===== config.mk =====
export PLATFORM = ihp-sg13g2
export DESIGN_NAME = fp32_issue_ctrl_flat
export DESIGN_NICKNAME = d
export VERILOG_FILES = /design/src/rtl/fp32_pkg.sv /design/src/rtl/fp32_issue_ctrl_if.sv /design/src/rtl/fp32_classify.sv /design/src/rtl/fp32_issue_ctrl.sv /design/src/flat_wrapper.sv
export SDC_FILE = /design/constraint.sdc
export NUM_CORES = 1
export LEC_CHECK = 0
export BUFFER_PORTS_ARGS = -buffer_cell sg13g2_buf_2
export CORE_UTILIZATION = 51
export CTS_CLUSTER_DIAMETER = 100
export DETAILED_ROUTE_END_ITERATION = 12
export HOLD_SLACK_MARGIN = 0.05
export PLACE_DENSITY_LB_ADDON = 0.15
export SLEW_MARGIN = 30
export SYNTH_ARGS = -nofsm -noshare
export SYNTH_HDL_FRONTEND = slang
export SYNTH_SLANG_ARGS = --single-unit

===== constraint.sdc =====
create_clock -name CLK -period 5.7 [get_ports CLK]
set_input_delay 0.57 -clock CLK [delete_from_list [all_inputs] [get_ports CLK]]
set_output_delay 0.57 -clock CLK [all_outputs]
set_load 0.02 [all_outputs]

===== src/rtl/fp32_pkg.sv =====
// rtl/fp32_pkg.sv - shared encodings, field widths and FSM states for the FP32 issue controller
// Ports: none (package).
package fp32_pkg;

  localparam int SIGN_W = 1;
  localparam int EXP_W  = 8;
  localparam int MANT_W = 23;

  localparam logic [1:0] OP_ADD = 2'b00;
  localparam logic [1:0] OP_SUB = 2'b01;
  localparam logic [1:0] OP_MUL = 2'b10;
  localparam logic [1:0] OP_RSV = 2'b11;

  localparam logic [31:0] QNAN = 32'h7FC0_0000;

  typedef enum logic [1:0] {
    ST_IDLE,
    ST_ISSUE,
    ST_WAIT,
    ST_RESP
  } state_t;

endpackage


===== src/rtl/fp32_issue_ctrl_if.sv =====
// rtl/fp32_issue_ctrl_if.sv - request, EU and response signals of the FP32 issue controller
// Ports: none; signals grouped as two requesters (REQn_*), EU issue/return (EU_*) and
// response (RSP_*). Modport master = controller side, slave = environment side.
interface fp32_issue_ctrl_if;

  logic                        REQ0_VALID;
  logic                        REQ0_READY;
  logic [31:0]                 REQ0_OP_A;
  logic [31:0]                 REQ0_OP_B;
  logic [1:0]                  REQ0_OPCODE;
  logic                        REQ1_VALID;
  logic                        REQ1_READY;
  logic [31:0]                 REQ1_OP_A;
  logic [31:0]                 REQ1_OP_B;
  logic [1:0]                  REQ1_OPCODE;

  logic                        EU_START;
  logic [1:0]                  EU_OPCODE;
  logic                        EU_SIGN_A;
  logic                        EU_SIGN_B;
  logic [fp32_pkg::EXP_W-1:0]  EU_EXP_A;
  logic [fp32_pkg::EXP_W-1:0]  EU_EXP_B;
  logic [fp32_pkg::MANT_W-1:0] EU_MANT_A;
  logic [fp32_pkg::MANT_W-1:0] EU_MANT_B;
  logic                        EU_DONE;
  logic [31:0]                 EU_RESULT;

  logic                        RSP_VALID;
  logic                        RSP_READY;
  logic                        RSP_ID;
  logic [31:0]                 RSP_RESULT;
  logic                        RSP_ERR;

  modport master (
    input  REQ0_VALID, REQ0_OP_A, REQ0_OP_B, REQ0_OPCODE,
    input  REQ1_VALID, REQ1_OP_A, REQ1_OP_B, REQ1_OPCODE,
    output REQ0_READY, REQ1_READY,
    output EU_START, EU_OPCODE, EU_SIGN_A, EU_SIGN_B, EU_EXP_A, EU_EXP_B, EU_MANT_A, EU_MANT_B,
    input  EU_DONE, EU_RESULT,
    output RSP_VALID, RSP_ID, RSP_RESULT, RSP_ERR,
    input  RSP_READY
  );

  modport slave (
    output REQ0_VALID, REQ0_OP_A, REQ0_OP_B, REQ0_OPCODE,
    output REQ1_VALID, REQ1_OP_A, REQ1_OP_B, REQ1_OPCODE,
    input  REQ0_READY, REQ1_READY,
    input  EU_START, EU_OPCODE, EU_SIGN_A, EU_SIGN_B, EU_EXP_A, EU_EXP_B, EU_MANT_A, EU_MANT_B,
    output EU_DONE, EU_RESULT,
    input  RSP_VALID, RSP_ID, RSP_RESULT, RSP_ERR,
    output RSP_READY
  );

endinterface


===== src/rtl/fp32_classify.sv =====
// rtl/fp32_classify.sv - combinational NaN/Inf/zero classification of one FP32 operand
// Ports: exp_in (biased exponent), mant_in (fraction) -> is_nan, is_inf, is_zero.
module fp32_classify
  import fp32_pkg::*;
(
  input  logic [EXP_W-1:0]  exp_in,
  input  logic [MANT_W-1:0] mant_in,
  output logic              is_nan,
  output logic              is_inf,
  output logic              is_zero
);

  assign is_nan  = (&exp_in) & (|mant_in);
  assign is_inf  = (&exp_in) & ~(|mant_in);
  assign is_zero = ~(|exp_in) & ~(|mant_in);

endmodule


===== src/rtl/fp32_issue_ctrl.sv =====
// rtl/fp32_issue_ctrl.sv - round-robin issue controller sharing one FP32 EU between two requesters
// Ports: CLK, RST (async, active-high); bus (fp32_issue_ctrl_if.master): two request ports,
// EU start/fields/done/result, tagged valid/ready response.
// Parameter TIMEOUT_CYCLES (2..255): WAIT cycles before a watchdog error response.
// Macro FP32_SPECIAL_BYPASS_EN: resolve NaN/Inf special cases here instead of in the EU.
module fp32_issue_ctrl
  import fp32_pkg::*;
#(
  parameter int TIMEOUT_CYCLES = 64
) (
  input  logic               CLK,
  input  logic               RST,
  fp32_issue_ctrl_if.master  bus
);

  localparam logic [7:0] CNT_LAST = 8'(TIMEOUT_CYCLES - 1);

  state_t              state_q, state_d;
  logic                rr_q, rr_d;
  logic [7:0]          cnt_q, cnt_d;
  logic [1:0]          eu_opcode_q, eu_opcode_d;
  logic                eu_sign_a_q, eu_sign_a_d;
  logic                eu_sign_b_q, eu_sign_b_d;
  logic [EXP_W-1:0]    eu_exp_a_q, eu_exp_a_d;
  logic [EXP_W-1:0]    eu_exp_b_q, eu_exp_b_d;
  logic [MANT_W-1:0]   eu_mant_a_q, eu_mant_a_d;
  logic [MANT_W-1:0]   eu_mant_b_q, eu_mant_b_d;
  logic                rsp_id_q, rsp_id_d;
  logic [31:0]         rsp_result_q, rsp_result_d;
  logic                rsp_err_q, rsp_err_d;

  logic                sel_valid, sel_id, hs;
  logic [31:0]         op_a, op_b;
  logic [1:0]          opc;
  logic                eff_sign_b;
  logic                byp_hit;
  logic [31:0]         byp_result;

  // With both requesters valid the RR pointer decides; otherwise the lone valid one wins.
  always_comb begin
    sel_valid  = bus.REQ0_VALID | bus.REQ1_VALID;
    sel_id     = (bus.REQ0_VALID & bus.REQ1_VALID) ? rr_q : bus.REQ1_VALID;
    op_a       = sel_id ? bus.REQ1_OP_A   : bus.REQ0_OP_A;
    op_b       = sel_id ? bus.REQ1_OP_B   : bus.REQ0_OP_B;
    opc        = sel_id ? bus.REQ1_OPCODE : bus.REQ0_OPCODE;
    eff_sign_b = op_b[31] ^ (opc == OP_SUB);
  end

  assign hs = (state_q == ST_IDLE) & sel_valid;

`ifdef FP32_SPECIAL_BYPASS_EN
  logic a_nan, a_inf, a_zero, b_nan, b_inf, b_zero;

  fp32_classify u_cls_a (.exp_in(op_a[30:23]), .mant_in(op_a[22:0]),
                         .is_nan(a_nan), .is_inf(a_inf), .is_zero(a_zero));
  fp32_classify u_cls_b (.exp_in(op_b[30:23]), .mant_in(op_b[22:0]),
                         .is_nan(b_nan), .is_inf(b_inf), .is_zero(b_zero));

  always_comb begin
    byp_hit    = 1'b0;
    byp_result = '0;
    if (a_nan | b_nan) begin
      byp_hit    = 1'b1;
      byp_result = QNAN;
    end else if (opc == OP_MUL) begin
      if ((a_inf & b_zero) | (b_inf & a_zero)) begin
        byp_hit    = 1'b1;
        byp_result = QNAN;
      end else if (a_inf | b_inf) begin
        byp_hit    = 1'b1;
        byp_result = {op_a[31] ^ op_b[31], 8'hFF, 23'd0};
      end
    end else begin
      // Add/sub: signs compared after folding the subtraction into B's sign.
      if (a_inf & b_inf & (op_a[31] != eff_sign_b)) begin
        byp_hit    = 1'b1;
        byp_result = QNAN;
      end else if (a_inf) begin
        byp_hit    = 1'b1;
        byp_result = {op_a[31], 8'hFF, 23'd0};
      end else if (b_inf) begin
        byp_hit    = 1'b1;
        byp_result = {eff_sign_b, 8'hFF, 23'd0};
      end
    end
  end
`else
  assign byp_hit    = 1'b0;
  assign byp_result = '0;
`endif

  always_comb begin
    state_d      = state_q;
    rr_d         = rr_q;
    cnt_d        = cnt_q;
    eu_opcode_d  = eu_opcode_q;
    eu_sign_a_d  = eu_sign_a_q;
    eu_sign_b_d  = eu_sign_b_q;
    eu_exp_a_d   = eu_exp_a_q;
    eu_exp_b_d   = eu_exp_b_q;
    eu_mant_a_d  = eu_mant_a_q;
    eu_mant_b_d  = eu_mant_b_q;
    rsp_id_d     = rsp_id_q;
    rsp_result_d = rsp_result_q;
    rsp_err_d    = rsp_err_q;

    case (state_q)
      ST_IDLE: begin
        if (hs) begin
          rr_d        = ~sel_id;
          rsp_id_d    = sel_id;
          eu_opcode_d = (opc == OP_MUL) ? OP_MUL : OP_ADD;
          eu_sign_a_d = op_a[31];
          eu_sign_b_d = eff_sign_b;
          eu_exp_a_d  = op_a[30:23];
          eu_exp_b_d  = op_b[30:23];
          eu_mant_a_d = op_a[22:0];
          eu_mant_b_d = op_b[22:0];
          if (opc == OP_RSV) begin
            rsp_result_d = QNAN;
            rsp_err_d    = 1'b1;
            state_d      = ST_RESP;
          end else if (byp_hit) begin
            rsp_result_d = byp_result;
            rsp_err_d    = 1'b0;
            state_d      = ST_RESP;
          end else begin
            state_d = ST_ISSUE;
          end
        end
      end
      ST_ISSUE: begin
        cnt_d   = '0;
        state_d = ST_WAIT;
      end
      ST_WAIT: begin
        // EU_DONE is checked first so it wins over a coinciding timeout.
        if (bus.EU_DONE) begin
          rsp_result_d = bus.EU_RESULT;
          rsp_err_d    = 1'b0;
          state_d      = ST_RESP;
        end else if (cnt_q == CNT_LAST) begin
          rsp_result_d = QNAN;
          rsp_err_d    = 1'b1;
          state_d      = ST_RESP;
        end else begin
          cnt_d = cnt_q + 8'd1;
        end
      end
      ST_RESP: begin
        if (bus.RSP_READY) state_d = ST_IDLE;
      end
      default: state_d = ST_IDLE;
    endcase
  end

  always_ff @(posedge CLK or posedge RST) begin
    if (RST) begin
      state_q      <= ST_IDLE;
      rr_q         <= 1'b0;
      cnt_q        <= '0;
      eu_opcode_q  <= '0;
      eu_sign_a_q  <= 1'b0;
      eu_sign_b_q  <= 1'b0;
      eu_exp_a_q   <= '0;
      eu_exp_b_q   <= '0;
      eu_mant_a_q  <= '0;
      eu_mant_b_q  <= '0;
      rsp_id_q     <= 1'b0;
      rsp_result_q <= '0;
      rsp_err_q    <= 1'b0;
    end else begin
      state_q      <= state_d;
      rr_q         <= rr_d;
      cnt_q        <= cnt_d;
      eu_opcode_q  <= eu_opcode_d;
      eu_sign_a_q  <= eu_sign_a_d;
      eu_sign_b_q  <= eu_sign_b_d;
      eu_exp_a_q   <= eu_exp_a_d;
      eu_exp_b_q   <= eu_exp_b_d;
      eu_mant_a_q  <= eu_mant_a_d;
      eu_mant_b_q  <= eu_mant_b_d;
      rsp_id_q     <= rsp_id_d;
      rsp_result_q <= rsp_result_d;
      rsp_err_q    <= rsp_err_d;
    end
  end

  assign bus.REQ0_READY = hs & ~sel_id;
  assign bus.REQ1_READY = hs & sel_id;
  assign bus.EU_START   = (state_q == ST_ISSUE);
  assign bus.EU_OPCODE  = eu_opcode_q;
  assign bus.EU_SIGN_A  = eu_sign_a_q;
  assign bus.EU_SIGN_B  = eu_sign_b_q;
  assign bus.EU_EXP_A   = eu_exp_a_q;
  assign bus.EU_EXP_B   = eu_exp_b_q;
  assign bus.EU_MANT_A  = eu_mant_a_q;
  assign bus.EU_MANT_B  = eu_mant_b_q;
  assign bus.RSP_VALID  = (state_q == ST_RESP);
  assign bus.RSP_ID     = rsp_id_q;
  assign bus.RSP_RESULT = rsp_result_q;
  assign bus.RSP_ERR    = rsp_err_q;

endmodule


===== src/flat_wrapper.sv =====
// flat-port wrapper written by rule: the top's interface ports become plain ports
module fp32_issue_ctrl_flat import fp32_pkg::*;
#(
  parameter int TIMEOUT_CYCLES = 64
)
  (CLK, RST, bus_REQ0_VALID, bus_REQ0_OP_A, bus_REQ0_OP_B, bus_REQ0_OPCODE, bus_REQ1_VALID, bus_REQ1_OP_A, bus_REQ1_OP_B, bus_REQ1_OPCODE, bus_REQ0_READY, bus_REQ1_READY, bus_EU_START, bus_EU_OPCODE, bus_EU_SIGN_A, bus_EU_SIGN_B, bus_EU_EXP_A, bus_EU_EXP_B, bus_EU_MANT_A, bus_EU_MANT_B, bus_EU_DONE, bus_EU_RESULT, bus_RSP_VALID, bus_RSP_ID, bus_RSP_RESULT, bus_RSP_ERR, bus_RSP_READY);
  fp32_issue_ctrl_if bus_i ();
  input  logic CLK;
  input  logic RST;
  input wire logic [$bits(bus_i.REQ0_VALID)-1:0] bus_REQ0_VALID;
  input wire logic [$bits(bus_i.REQ0_OP_A)-1:0] bus_REQ0_OP_A;
  input wire logic [$bits(bus_i.REQ0_OP_B)-1:0] bus_REQ0_OP_B;
  input wire logic [$bits(bus_i.REQ0_OPCODE)-1:0] bus_REQ0_OPCODE;
  input wire logic [$bits(bus_i.REQ1_VALID)-1:0] bus_REQ1_VALID;
  input wire logic [$bits(bus_i.REQ1_OP_A)-1:0] bus_REQ1_OP_A;
  input wire logic [$bits(bus_i.REQ1_OP_B)-1:0] bus_REQ1_OP_B;
  input wire logic [$bits(bus_i.REQ1_OPCODE)-1:0] bus_REQ1_OPCODE;
  output wire logic [$bits(bus_i.REQ0_READY)-1:0] bus_REQ0_READY;
  output wire logic [$bits(bus_i.REQ1_READY)-1:0] bus_REQ1_READY;
  output wire logic [$bits(bus_i.EU_START)-1:0] bus_EU_START;
  output wire logic [$bits(bus_i.EU_OPCODE)-1:0] bus_EU_OPCODE;
  output wire logic [$bits(bus_i.EU_SIGN_A)-1:0] bus_EU_SIGN_A;
  output wire logic [$bits(bus_i.EU_SIGN_B)-1:0] bus_EU_SIGN_B;
  output wire logic [$bits(bus_i.EU_EXP_A)-1:0] bus_EU_EXP_A;
  output wire logic [$bits(bus_i.EU_EXP_B)-1:0] bus_EU_EXP_B;
  output wire logic [$bits(bus_i.EU_MANT_A)-1:0] bus_EU_MANT_A;
  output wire logic [$bits(bus_i.EU_MANT_B)-1:0] bus_EU_MANT_B;
  input wire logic [$bits(bus_i.EU_DONE)-1:0] bus_EU_DONE;
  input wire logic [$bits(bus_i.EU_RESULT)-1:0] bus_EU_RESULT;
  output wire logic [$bits(bus_i.RSP_VALID)-1:0] bus_RSP_VALID;
  output wire logic [$bits(bus_i.RSP_ID)-1:0] bus_RSP_ID;
  output wire logic [$bits(bus_i.RSP_RESULT)-1:0] bus_RSP_RESULT;
  output wire logic [$bits(bus_i.RSP_ERR)-1:0] bus_RSP_ERR;
  input wire logic [$bits(bus_i.RSP_READY)-1:0] bus_RSP_READY;
  assign bus_i.REQ0_VALID = bus_REQ0_VALID;
  assign bus_i.REQ0_OP_A = bus_REQ0_OP_A;
  assign bus_i.REQ0_OP_B = bus_REQ0_OP_B;
  assign bus_i.REQ0_OPCODE = bus_REQ0_OPCODE;
  assign bus_i.REQ1_VALID = bus_REQ1_VALID;
  assign bus_i.REQ1_OP_A = bus_REQ1_OP_A;
  assign bus_i.REQ1_OP_B = bus_REQ1_OP_B;
  assign bus_i.REQ1_OPCODE = bus_REQ1_OPCODE;
  assign bus_REQ0_READY = bus_i.REQ0_READY;
  assign bus_REQ1_READY = bus_i.REQ1_READY;
  assign bus_EU_START = bus_i.EU_START;
  assign bus_EU_OPCODE = bus_i.EU_OPCODE;
  assign bus_EU_SIGN_A = bus_i.EU_SIGN_A;
  assign bus_EU_SIGN_B = bus_i.EU_SIGN_B;
  assign bus_EU_EXP_A = bus_i.EU_EXP_A;
  assign bus_EU_EXP_B = bus_i.EU_EXP_B;
  assign bus_EU_MANT_A = bus_i.EU_MANT_A;
  assign bus_EU_MANT_B = bus_i.EU_MANT_B;
  assign bus_i.EU_DONE = bus_EU_DONE;
  assign bus_i.EU_RESULT = bus_EU_RESULT;
  assign bus_RSP_VALID = bus_i.RSP_VALID;
  assign bus_RSP_ID = bus_i.RSP_ID;
  assign bus_RSP_RESULT = bus_i.RSP_RESULT;
  assign bus_RSP_ERR = bus_i.RSP_ERR;
  assign bus_i.RSP_READY = bus_RSP_READY;
  fp32_issue_ctrl #(.TIMEOUT_CYCLES(TIMEOUT_CYCLES)) u_core (.CLK(CLK), .RST(RST), .bus(bus_i));
endmodule

Yosys cells after proc, flatten, opt, wreduce, memory -nomap -nowiden

Cells that the tools add are included.

Add/sub/neg operators: 1
Multiply operators: 0
Div/mod/pow operators: 0
Order comparisons: 0
Equal/unequal tests: 13
Shift-type cells: 0
Muxes and demuxes: 24
Bitwise gates (word level): 7
Reductions and logical operators: 7

Operators with widths:

| cell                | count |
|---|---|
| $mux 32             | 6 |
| $pmux 32 s2         | 1 |
| $mux 8              | 2 |
| $pmux 8 s2          | 1 |
| $mux 2              | 7 |
| $add 8x1->8 const B | 1 |
| $eq 2x2->1 const B  | 4 |
| $eq 8x6->1 const B  | 1 |
| $pmux 2 s4          | 1 |
| $ne 2x2->1 const B  | 3 |
| $reduce_and 3->1    | 2 |
| $mux 1              | 5 |
| $and 1x1->1         | 4 |
| $eq 2x1->1 const B  | 2 |
| $ne 2x1->1 const B  | 2 |
| $reduce_and 4->1    | 1 |
| $reduce_bool 2->1   | 2 |
| $ne 3x2->1 const B  | 1 |
| $logic_not 2->1     | 1 |
| $pmux 1 s2          | 1 |
| $reduce_and 2->1    | 1 |
| $not 1->1           | 1 |
| $or 1x1->1          | 1 |
| $xor 1x1->1         | 1 |

Register bits: 111
Bits in latches: 0
Memory bits (writable): 0
Bits in read-only memories: 0
Input bits: 170
Word-level logic and storage cells: 65
Memories kept: 0

Longest topological paths before layout

Gate-level depths: netlist of the first run.

Depth in word-level cells: 7
Gate-level depth with buffers: 9
Gate-level depth less buffers: 5

Least setup slack after synthesis of the first run

OpenSTA, ideal clock, no wires.

Kind: input-to-output
Start: in bus_REQ1_VALID
End: out bus_REQ0_READY
Arrival time: 1135 ps
Data required time: 5130 ps
Slack: 3995 ps
Cell stages on the path: 6
Buffers on the path: 3
Path through: or2_1 nand3_1 buf_1 nor2_1 buf_2 buf_2

Word-level cells in the longest chain between the ends: 4
Elaborated cells between the ends (all ways): 6
Classes of those cells: mux: 1; bitwise: 5

Ends and longest elaborated chain:

| item          | line                   | text |
|---|---|---|
| from (decl)   | flat_wrapper.sv:14     | `input wire logic [$bits(bus_i.REQ1_VALID)-1:0] bus_REQ1_VALID;` |
| $and 1x1->1   | fp32_issue_ctrl.sv:42  | `sel_id = (bus.REQ0_VALID & bus.REQ1_VALID) ? rr_q : bus.REQ1_VALID;` |
| $mux 1        | fp32_issue_ctrl.sv:42  |  |
| $not 1->1     | fp32_issue_ctrl.sv:189 | `assign bus.REQ0_READY = hs & ~sel_id;` |
| $and 1x1->1 * | fp32_issue_ctrl.sv:189 |  |
| to (decl)     | flat_wrapper.sv:18     | `output wire logic [$bits(bus_i.REQ0_READY)-1:0] bus_REQ0_READY;` |

Mark *: on every way between the ends. The rest lies on a longest branch, timed or not.

Worst setup path after layout of the first run

Start: in bus_REQ1_VALID
End: reg u_core.eu_mant_a_q[4] (netlist: u_core.bus.EU_MANT_A[4])

Word-level cells in the longest chain between the ends: 3
Elaborated cells between the ends (all ways): 6
Classes of those cells: mux: 2; bitwise: 3; reduce/logical: 1

Ends and longest elaborated chain:

| item                                        | line                                         | text |
|---|---|---|
| $and 1x1->1 or $or 1x1->1 (tied branches)   | fp32_issue_ctrl.sv:42, fp32_issue_ctrl.sv:41 |  |
| $mux 1 or $and 1x1->1 (tied branches)       | fp32_issue_ctrl.sv:42, fp32_issue_ctrl.sv:49 |  |
| $mux 32 or $reduce_and 2->1 (tied branches) | n/a                                          |  |
| to (signal assigned)                        | fp32_issue_ctrl.sv:181                       | `eu_mant_a_q <= eu_mant_a_d;` |
| to (decl)                                   | fp32_issue_ctrl.sv:26                        | `logic [MANT_W-1:0] eu_mant_a_q, eu_mant_a_d;` |

Several ways; a longest one is shown, not always the timed one.
A chain may end at the register's enable or synchronous reset.

==> run metrics, run 1 <==
net count after synthesis=~660; Iteration-0 DRC Markers=between 200 and 250; hold depth=2; Placer Congestion=0.613; CP dominant cell by count=buf_1; Clock transition at path regs=0.04 ns; Detail Placement HPWL=19.3 mm; startpoint class of the critical path=input pin; Pleak=433 nW; RSZ-0062 raised after global routing=no; Final setup violation count=0; core area=17700 um2; Slew headroom=85.4%; worst min-delay path class=flip-flop to flip-flop; Seq/Total Area, Yosys=between 50% and 60%; Residual DRC=0; H-tree depth=4; min cycle time layout=between 1.5 and 2 ns; Yosys top cell area share=58.6%; Routed Antenna Nets=0; pin count of the biggest net entering global routing=17; FF-to-FF path depth=10; Hold Path Sink=u_core.bus.EU_SIGN_B$_DFFE_PP0P_; Post-Syn Area=roughly 9000 um2; Setup TNS=0 ns; # fillers=869; hold path start=u_core.bus.EU_SIGN_B$_DFFE_PP0P_; CTS Hold Bufs=0; CTS buffer count=17; die height=169 um; fin crit share=34.6%; hold_ws=around 0.29 ns; count leader, synth=dfrbpq_1; share of cells above drive strength 1=36.4%; number of port buffers=272; setup bufs post-CTS=0; CTS tree=done; worst skew pair latency=0.33 ns; peak supply drop=3.21 mV; r2r endpoint=u_core.bus.EU_MANT_A[4]$_DFFE_PP0P_; Pre-Repair DR Iteration Count=4; Largest stage delay, worst path=roughly 0.28 ns; WP buf/inv=6; CP delay by family, top=buffers and inverters; vias in the first global route=between 4k and 5k; Metal2 wire length=11.9 mm; GRT Residual Overflow=0; DR vias=4484; Post-Place Cell Area=11700 um2; wire per inst=28.6 um; Die X-Extent=around 170 um; Post-Syn Instances=486; status=complete, but fails checks; Synth Register Bits=110; I/O pin count=274; ant diodes=0; Max clock buf depth=2; Crit. End Element=flip-flop; row cnt=35; first-pass GRT wire length=34.0 mm; P per Cell Area=245 nW/um2; critical path class=input pin to flip-flop; Syn. warnings=1; Max Slew Vio Count=0; WL final=22.8 mm; Final WS setup=3.73 ns; Worst Tran Pin Value=approximately 0.37 ns; Vias/cell=5.63; Top Layer Used=Metal4; Synth area leaders=dfrbpq_1 59%, mux2_1 8.7%, nand2_1 7.3%; WL Metal3=10.2 mm; distinct cell type count after synthesis=28; CP Max Fanout=7; Clk Tree Root Cell=buf_4; Worst R2R Start=u_core.state_q[1]$_DFFE_PP0P_; Worst Path Arrival=2.18 ns; design area=~12000 um2; max_cap viols=0; CP max stage cell=nor2_1; syn_area_per_cell=18.9 um2; Area Growth Syn to Fin=31.6%; reg2reg setup slack=3.78 ns; setup slack at placement=3.39 ns; Die Area=28700 um2; Worst EP required=5.91 ns; most instantiated cells after synthesis=110 x dfrbpq_1, 93 x nand2_1, 52 x a22oi_1; CTS Sinks=110; Tot GR Track Use=10.6%; Layout Skew=0.00359 ns; dominant cell type by area after synthesis=dfrbpq_1; post_cts resized=0; Nets=966; initial antenna violation count=0; Hold Vio Cnt, Final=0; ys flop type=dfrbpq_1; max-fanout violation count=1; Critical Path, Cell by Cell=buf_2 -> or2_1 -> nand3_1 -> nor2_1 -> buf_1 -> buf_1 -> buf_1 -> buf_1 -> buf_1 -> a22oi_1 -> nand2_1; Fmax=0.508 GHz; Metal4 WL post-DR=682 um; violated checks=max-fanout violations; TAP cells=0; Starting Density=approximately half
-- report_power, final --
group          total [mW]  switching (mW)  internal (mW)
Clock               0.385           0.172          0.213
Combinational       0.940           0.522          0.418
Sequential           1.64           0.123           1.52
Total                2.97           0.818           2.15
-- cells by family (layout without fill, tap and decap cells) --
logic type      Yosys count  in the layout  synth area share (%)
other cells               1              1                0.0789
mux                      44             44                  8.68
compound gates          101            101                  12.1
flops                   110            110                  58.6
simple gates            166            166                  14.7
buf+inv                  62            372                  5.56
xor+xnor                  2              2                 0.316
-- state kept, by name, summed over array words and instances (netlist names) --
register,cells
u_core.state_q,2
u_core.bus.EU_EXP_A,8
u_core.bus.RSP_ID,1
u_core.bus.EU_MANT_A,23
u_core.bus.RSP_RESULT,32
u_core.bus.EU_SIGN_B,1
u_core.bus.EU_OPCODE,1
u_core.cnt_q,8
u_core.bus.EU_EXP_B,8
u_core.bus.RSP_ERR,1
u_core.bus.EU_SIGN_A,1
u_core.rr_q,1
u_core.bus.EU_MANT_B,23
-- per-layer routing --
metal   global-route usage (%)  up-vias
Metal1                       -     2367
Metal4                       0        0
Metal3                    16.8       96
Metal5                       0        -
Metal2                    26.4     2021
-- how the worst max path moves through the flow --
stage                   startpoint                             endpoint  slack (ns)  depth (start not counted)
floorplan                      RST   u_core.bus.EU_EXP_A[0]$_DFFE_PP0P_        3.03                          1
global placement    bus_REQ1_VALID  u_core.bus.EU_MANT_A[4]$_DFFE_PP0P_        3.50                         11
detailed placement  bus_REQ1_VALID  u_core.bus.EU_MANT_A[4]$_DFFE_PP0P_        3.39                         11
CTS                 bus_REQ1_VALID                       bus_REQ0_READY        3.71                          5
global route        bus_REQ1_VALID  u_core.bus.EU_MANT_A[4]$_DFFE_PP0P_        3.53                         11
finish              bus_REQ1_VALID  u_core.bus.EU_MANT_A[4]$_DFFE_PP0P_        3.73                         11
-- cells in the final DEF, fill, tap and decap left out --
cell type    n
a21oi_1     10
tielo        1
a22oi_1     52
inv_2        1
buf_8       16
mux2_1      44
a221oi_1     1
nor2_1      11
buf_4        1
o21ai_1     12
xnor2_1      2
a21o_1      26
inv_1       24
buf_1       58
nor4_1       4
or2_1        2
nor3_1       4
nand3_1     10
and2_1      28
nor2b_1      1
and4_1       2
and3_1       1
nand2_1     93
nand2b_1     5
dfrbpq_1   110
nand4_1      2
buf_2      272
nand3b_1     3
-- cell type report --
type                       count  area (um2)  area share [%]
sequential                   110        5390            44.5
tie                            1        7.26          0.0600
timing repair buffer         330        2890            23.9
clock inverter                 2        10.9          0.0899
inverter                      23         127            1.05
clock buffer                  17         392            3.24
multi-input combinational    313        3290            27.2
-- metrics by stage --
step | utilization (%) | cells | power (mW)
after floorplan | - | 486 | 2.21
after global placement | 66.1 | 777 | 2.58
after detailed placement | 66.1 | 777 | 2.60
after CTS | 68.3 | 796 | 2.99
after global routing | 68.3 | 796 | 3.11
final | 68.3 | 796 | 2.97
-- tightest hold or removal path, delay by kind of cell, from the launching register on --
kind,cells,cell delay (ns)
AO/OA/AOI/OAI,1,0.04
flip-flops,1,0.18
AND/OR/NAND/NOR,1,0.04
(Power assumes the default switching activity.)
==> inputs of run 2 (changes only) <==
Settings changed: CORE_UTILIZATION 51 to 43.
Clock period 5.7 ns to 1.7 ns, I/O delays scaled along.
==> run metrics, run 2 (synthesis gave the netlist of run 1 again) <==
status=complete, but fails checks; violated checks=max-fanout violations; Hold Vio Cnt, Final=0 (unchanged); Sw Ratio=27.1% (-0.44 points); critical path class=flip-flop to output pin; hold_ws=0.0701 ns (-0.215 ns); Largest register FFs=32 (unchanged); H-tree depth=4 (unchanged); Slew headroom=86.0% (+0.66 points); cell count along the critical path=7 (-4); Nets=1028 (+6.4%); wire per inst=30.1 um (+5.0%); Placer Congestion=0.606 (-1.2%); Final setup violation count=0 (unchanged); Die X-Extent=181 um (+7.1%); Pleak=588 nW (+36%); CP max stage cell=dfrbpq_1; setup slack at placement=0.187 ns (-3.20 ns); commonest non-fill, non-tap cells in the layout=280 x buf_2, 110 x dfrbpq_1, 93 x nand2_1; ant diodes=0 (unchanged); Area Growth Syn to Fin=45.6%; Detail Placement HPWL=20.6 mm (+7.1%); min cycle time layout=1.55 ns; clock network power share=19.4% (+6.4 points); WP buf/inv=5 (-1); Sw Pwr=2.98 mW (+260%); peak supply drop=8.12 mV (+150%); Final WS setup=0.151 ns (-3.58 ns); Post-Place Cell Area=11800 um2 (+0.87%); DR vias=4857 (+8.3%); CP Max Fanout=7 (unchanged); Fmax=0.646 GHz; Iteration-0 DRC Markers=214 (-14%); Comb power frac=30.2% (-1.4 points); Max clock buf depth=2 (unchanged); total power=11.0 mW (+270%); Flop pwr share=50.4% (-5.0 points); GRT Residual Overflow=0 (unchanged); fin crit share=91.1%; Worst Tran Pin Value=0.350 ns (-0.0166 ns); hold depth=3 (+1); Max Slew Vio Count=0 (unchanged); Vias/cell=5.66 (+0.49%); first-pass GRT wire length=37.8 mm (+11%); max-fanout violation count=1 (unchanged); Metal4 WL post-DR=498 um (-27%); FF-to-FF path depth=6 (-4); Routed Antenna Nets=0 (unchanged); Tot GR Track Use=10.2% (-0.36 points); Largest stage delay, worst path=0.23 ns (-0.05 ns); P_int=8.01 mW (+270%); initial antenna violation count=0 (unchanged); P per Cell Area=821 nW/um2 (+230%); max_cap viols=0 (unchanged); startpoint class of the critical path=flip-flop; design area=13400 um2 (+11%); CTS Sinks=110 (unchanged); WL final=25.8 mm (+13%); core area=21000 um2 (+18%); worst min-delay path class=input pin to flip-flop; most common cell after layout, fill and taps aside=buf_2; CTS buffer count=17 (unchanged); Crit. End Element=output pin; pin count of the biggest net entering global routing=17 (unchanged); Clk Tree Root Cell=buf_8; Pre-Repair DR Iteration Count=4 (unchanged); CP dominant cell by count=buf_1; die height=181 um (+7.1%); number of port buffers=272 (unchanged); Worst Path Arrival=1.38 ns (-0.80 ns); Starting Density=43.9% (-8.0 points); Metal2 wire length=14.5 mm (+22%); I/O pin count=274 (unchanged); WL Metal3=10.8 mm (+5.5%); worst skew pair latency=0.29 ns (-0.04 ns); Worst EP required=1.53 ns (-4.38 ns); Die Area=32900 um2 (+15%); share of cells above drive strength 1=35.2% (-1.2 points); row cnt=38 (+8.6%); Critical Path, Cell by Cell=inv_2 -> nand3_1 -> buf_4 -> nor2_2 -> buf_1 -> buf_1 -> buf_2; TAP cells=0 (unchanged); Clock transition at path regs=0.03 ns (about the same); vias in the first global route=5113 (+5.1%); Layout Skew=0.00248 ns (-0.00110 ns); CP delay by family, top=buffers and inverters; CTS tree=done; Residual DRC=0 (unchanged)
[run 2: worst min-delay path, stage by stage]
cell	delay [ns]
buf_2	0.05
a22oi_1	0.05
nand2_1	0.03
[run 2: area by class of cell]
cell class,count,area [um2]
fillers,1028,7570
flip-flops and latches,110,5390
repair buffers,392,3810
multi-input cells,313,3290
clock buffers,17,749
inverters,23,129
clock inverters,2,10.9
tie cells,1,7.26
[run 2: through the flow]
stage / std cells / setup TNS, ns / utilization, %
2_1_floorplan: 486 / 0 / -
3_3_place_gp: 788 / 0 / 56.3
3_5_place_dp: 788 / 0 / 56.3
4_1_cts: 856 / 0 / 63.8
5_1_grt: 858 / -0.00796 / 63.9
6_report: 858 / 0 / 63.9
[run 2: layer usage]
metal   GRT usage, %  share of wire, %  vias up
Metal5             0                 0        -
Metal4             0               1.9        0
Metal3          15.1                42      107
Metal2          27.0                56     2255
Metal1             -                 -     2495
[run 2: power groups by stage]
stage               logic [mW]  registers (mW)  clock network (mW)
floorplan                 1.37            6.04                   0
global placement          3.17            5.55                   0
detailed placement        3.25            5.56                   0
CTS                       3.31            5.55                2.16
global route              3.57            5.64                2.25
finish                    3.32            5.55                2.13
[run 2: repair_timing]
item                       CTS  global route
setup buffers                0             2
setup endpoints to repair    0             2
hold buffers                49             0
resized for setup            0             2
hold endpoints to repair    49             0
[run 2: final timing paths]
kind | startpoint | end | slack (ns)
min in group asynchronous | RST | u_core.bus.EU_EXP_B[5]$_DFFE_PP0P_ | 0.13
worst min-delay path | bus_REQ0_OP_B[5] | u_core.bus.EU_MANT_B[5]$_DFFE_PP0P_ | 0.07
worst max-delay path | u_core.state_q[1]$_DFFE_PP0P_ | bus_REQ1_READY | 0.15
max in group asynchronous | RST | u_core.bus.RSP_RESULT[0]$_DFFE_PP0P_ | 1.06
worst min register to register | u_core.bus.EU_SIGN_B$_DFFE_PP0P_ | u_core.bus.EU_SIGN_B$_DFFE_PP0P_ | 0.29
worst max register to register | u_core.cnt_q[2]$_DFFE_PP0P_ | u_core.bus.RSP_RESULT[6]$_DFFE_PP0P_ | 0.16
==> inputs of run 3 (changes only) <==
Settings changed: BUFFER_PORTS_ARGS -buffer_cell sg13g2_buf_2 to -buffer_cell sg13g2_buf_4, CAP_MARGIN set to 40.
==> run metrics, run 3 (synthesis gave the netlist of run 1 again) <==
Clk Tree Root Cell=buf_8; number of cells after detailed placement=783 (-0.63%); ant diodes=0 (unchanged); row cnt=38 (unchanged); die height=181 um (unchanged); most common cell after layout, fill and taps aside=buf_4; GRT Residual Overflow=0 (unchanged); multi-input logic area=3290 um2 (unchanged); CP max stage cell=nor2_1; # fillers=878 (-15%); TAP cells=0 (unchanged); Worst EP required=1.53 ns (about the same); first-pass GRT wire length=39.3 mm (+4.1%); wire per inst=30.6 um (+1.7%); Pre-Repair DR Iteration Count=4 (unchanged); Clock transition at path regs=0.03 ns (about the same); fin crit share=92.4% (+1.3 points); RSZ-0062 raised after global routing=no; max_cap viols=0 (unchanged); CTS Sinks=110 (unchanged); critical path class=flip-flop to output pin; Metal4 WL post-DR=350 um (-30%); Worst Path Arrival=1.40 ns (+0.02 ns); Pleak=539 nW (-8.4%); Largest register FFs=32 (unchanged); Area Growth Syn to Fin=62.3%; peak supply drop=7.72 mV (-4.9%); Routed Antenna Nets=0 (unchanged); H-tree depth=4 (unchanged); WL Metal3=10.6 mm (-1.1%); startpoint class of the critical path=flip-flop; CP Max Fanout=7 (unchanged); Setup TNS=0 ns (unchanged); Slew headroom=84.6% (-1.5 points); Vias/cell=5.69 (+0.50%); Largest stage delay, worst path=0.27 ns (+0.04 ns); worst min-delay path class=input pin to flip-flop; WP buf/inv=4 (-1); vias in the first global route=5281 (+3.3%); CP delay by family, top=buffers and inverters; CP dominant cell by count=buf_4; Placer Congestion=0.595 (-1.7%); status=complete, but fails checks; Die X-Extent=181 um (unchanged); Nets=1025 (-0.29%); CTS tree=done; min cycle time layout=1.57 ns (+0.0223 ns); Metal2 wire length=15.1 mm (+4.1%); Detail Placement HPWL=21.0 mm (+1.7%); initial antenna violation count=0 (unchanged); Critical Path, Cell by Cell=inv_2 -> nand3_1 -> buf_4 -> nor2_1 -> buf_8 -> buf_4; commonest non-fill, non-tap cells in the layout=275 x buf_4, 110 x dfrbpq_1, 93 x nand2_1; Max clock buf depth=2 (unchanged); Final setup violation count=0 (unchanged); CTS buffer count=17 (unchanged); Tot GR Track Use=10.6% (+0.44 points); Max Slew Vio Count=0 (unchanged); Die Area=32900 um2 (unchanged); I/O pin count=274 (unchanged); DR vias=4864 (+0.14%); Starting Density=43.9% (unchanged); Top Layer Used=Metal5; Layout Skew=0.00403 ns (+0.00155 ns); WL final=26.1 mm (+1.3%); worst skew pair latency=0.30 ns (about the same); register area=5390 um2 (unchanged); share of cells above drive strength 1=35.4% (+0.24 points); Residual DRC=0 (unchanged); pin count of the biggest net entering global routing=17 (unchanged); P per Cell Area=774 nW/um2 (-5.7%); Worst Tran Pin Value=0.387 ns (+0.0369 ns); Fmax=0.636 GHz (-1.4%); fin cells=855 (-0.35%); Iteration-0 DRC Markers=217 (+1.4%); core area=21000 um2 (unchanged); number of port buffers=272 (unchanged); Hold Vio Cnt, Final=0 (unchanged); max-fanout violation count=1 (unchanged); violated checks=max-fanout violations; Crit. End Element=output pin
==> run 3: changes by cell type in the layout (fill, tap and decap cells not counted), sizes merged <==
cell and change:
buf -6, dlygate4sd3 +3
==> run 3: power by group <==
part	switching (mW)	internal, mW
logic	1.83	2.02
registers	0.466	5.11
clock network	0.720	1.41
==> run 3: final timing paths <==
path,slack (ns),endpoint,depth (start not counted),start
setup / recovery,0.13,bus_REQ1_READY,6,u_core.state_q[1]$_DFFE_PP0P_
hold / removal,0.07,u_core.bus.EU_MANT_B[2]$_DFFE_PP0P_,3,bus_REQ0_OP_B[2]
setup reg to reg,0.17,u_core.bus.RSP_RESULT[31]$_DFFE_PP0P_,6,u_core.cnt_q[2]$_DFFE_PP0P_
hold reg to reg,0.29,u_core.bus.RSP_RESULT[29]$_DFFE_PP0P_,2,u_core.bus.RSP_RESULT[29]$_DFFE_PP0P_
max in group asynchronous,1.04,u_core.bus.EU_MANT_A[22]$_DFFE_PP0P_,5,RST
min in group asynchronous,0.14,u_core.bus.RSP_RESULT[2]$_DFFE_PP0P_,2,RST
==> run 3: cell type report <==
cell class              instances  share of cell area (%)
repair buffers                389                    35.8
multi-input cells             313                    22.1
tie cells                       1                  0.0486
inverters                      23                   0.863
flip-flops and latches        110                    36.1
clock buffers                  17                    5.02
clock inverters                 2                  0.0729
==> run 3: timing repair <==
item	CTS	global route
pin swaps	1	0
setup buffers	1	0
hold buffers	52	0
hold endpoints to repair	52	0
resized for setup	1	1
setup endpoints to repair	1	1
==> run 3: per-layer routing <==
layer	vias up	global-route usage, %
Metal1	2491	-
Metal2	2282	28.7
Metal3	89	15.3
Metal4	2	0.0683
Metal5	-	0
==> run 3: per-stage QoR <==
stage / setup slack (ns) / power, mW / hold slack, ns / utilization, % / area, um2
after floorplan: 0.359 / 7.41 / 0.239 / - / 9200
after global placement: 0.253 / 9.28 / 0.276 / 63.5 / 13300
after detailed placement: 0.202 / 9.37 / 0.282 / 63.5 / 13300
after CTS: 0.0657 / 11.6 / 0.0559 / 71.2 / 14900
after global routing: 0.0213 / 12.0 / 0.0600 / 71.2 / 14900
final: 0.129 / 11.6 / 0.0737 / 71.2 / 14900
==> run 3: worst reg2reg max path, stage delays in order, from the launching register on <==
cell and delay [ns]:
dfrbpq_1 0.22, and4_1 0.26, nand4_1 0.25, a21oi_1 0.13
o21ai_1 0.21, buf_1 0.20, a21o_1 0.15
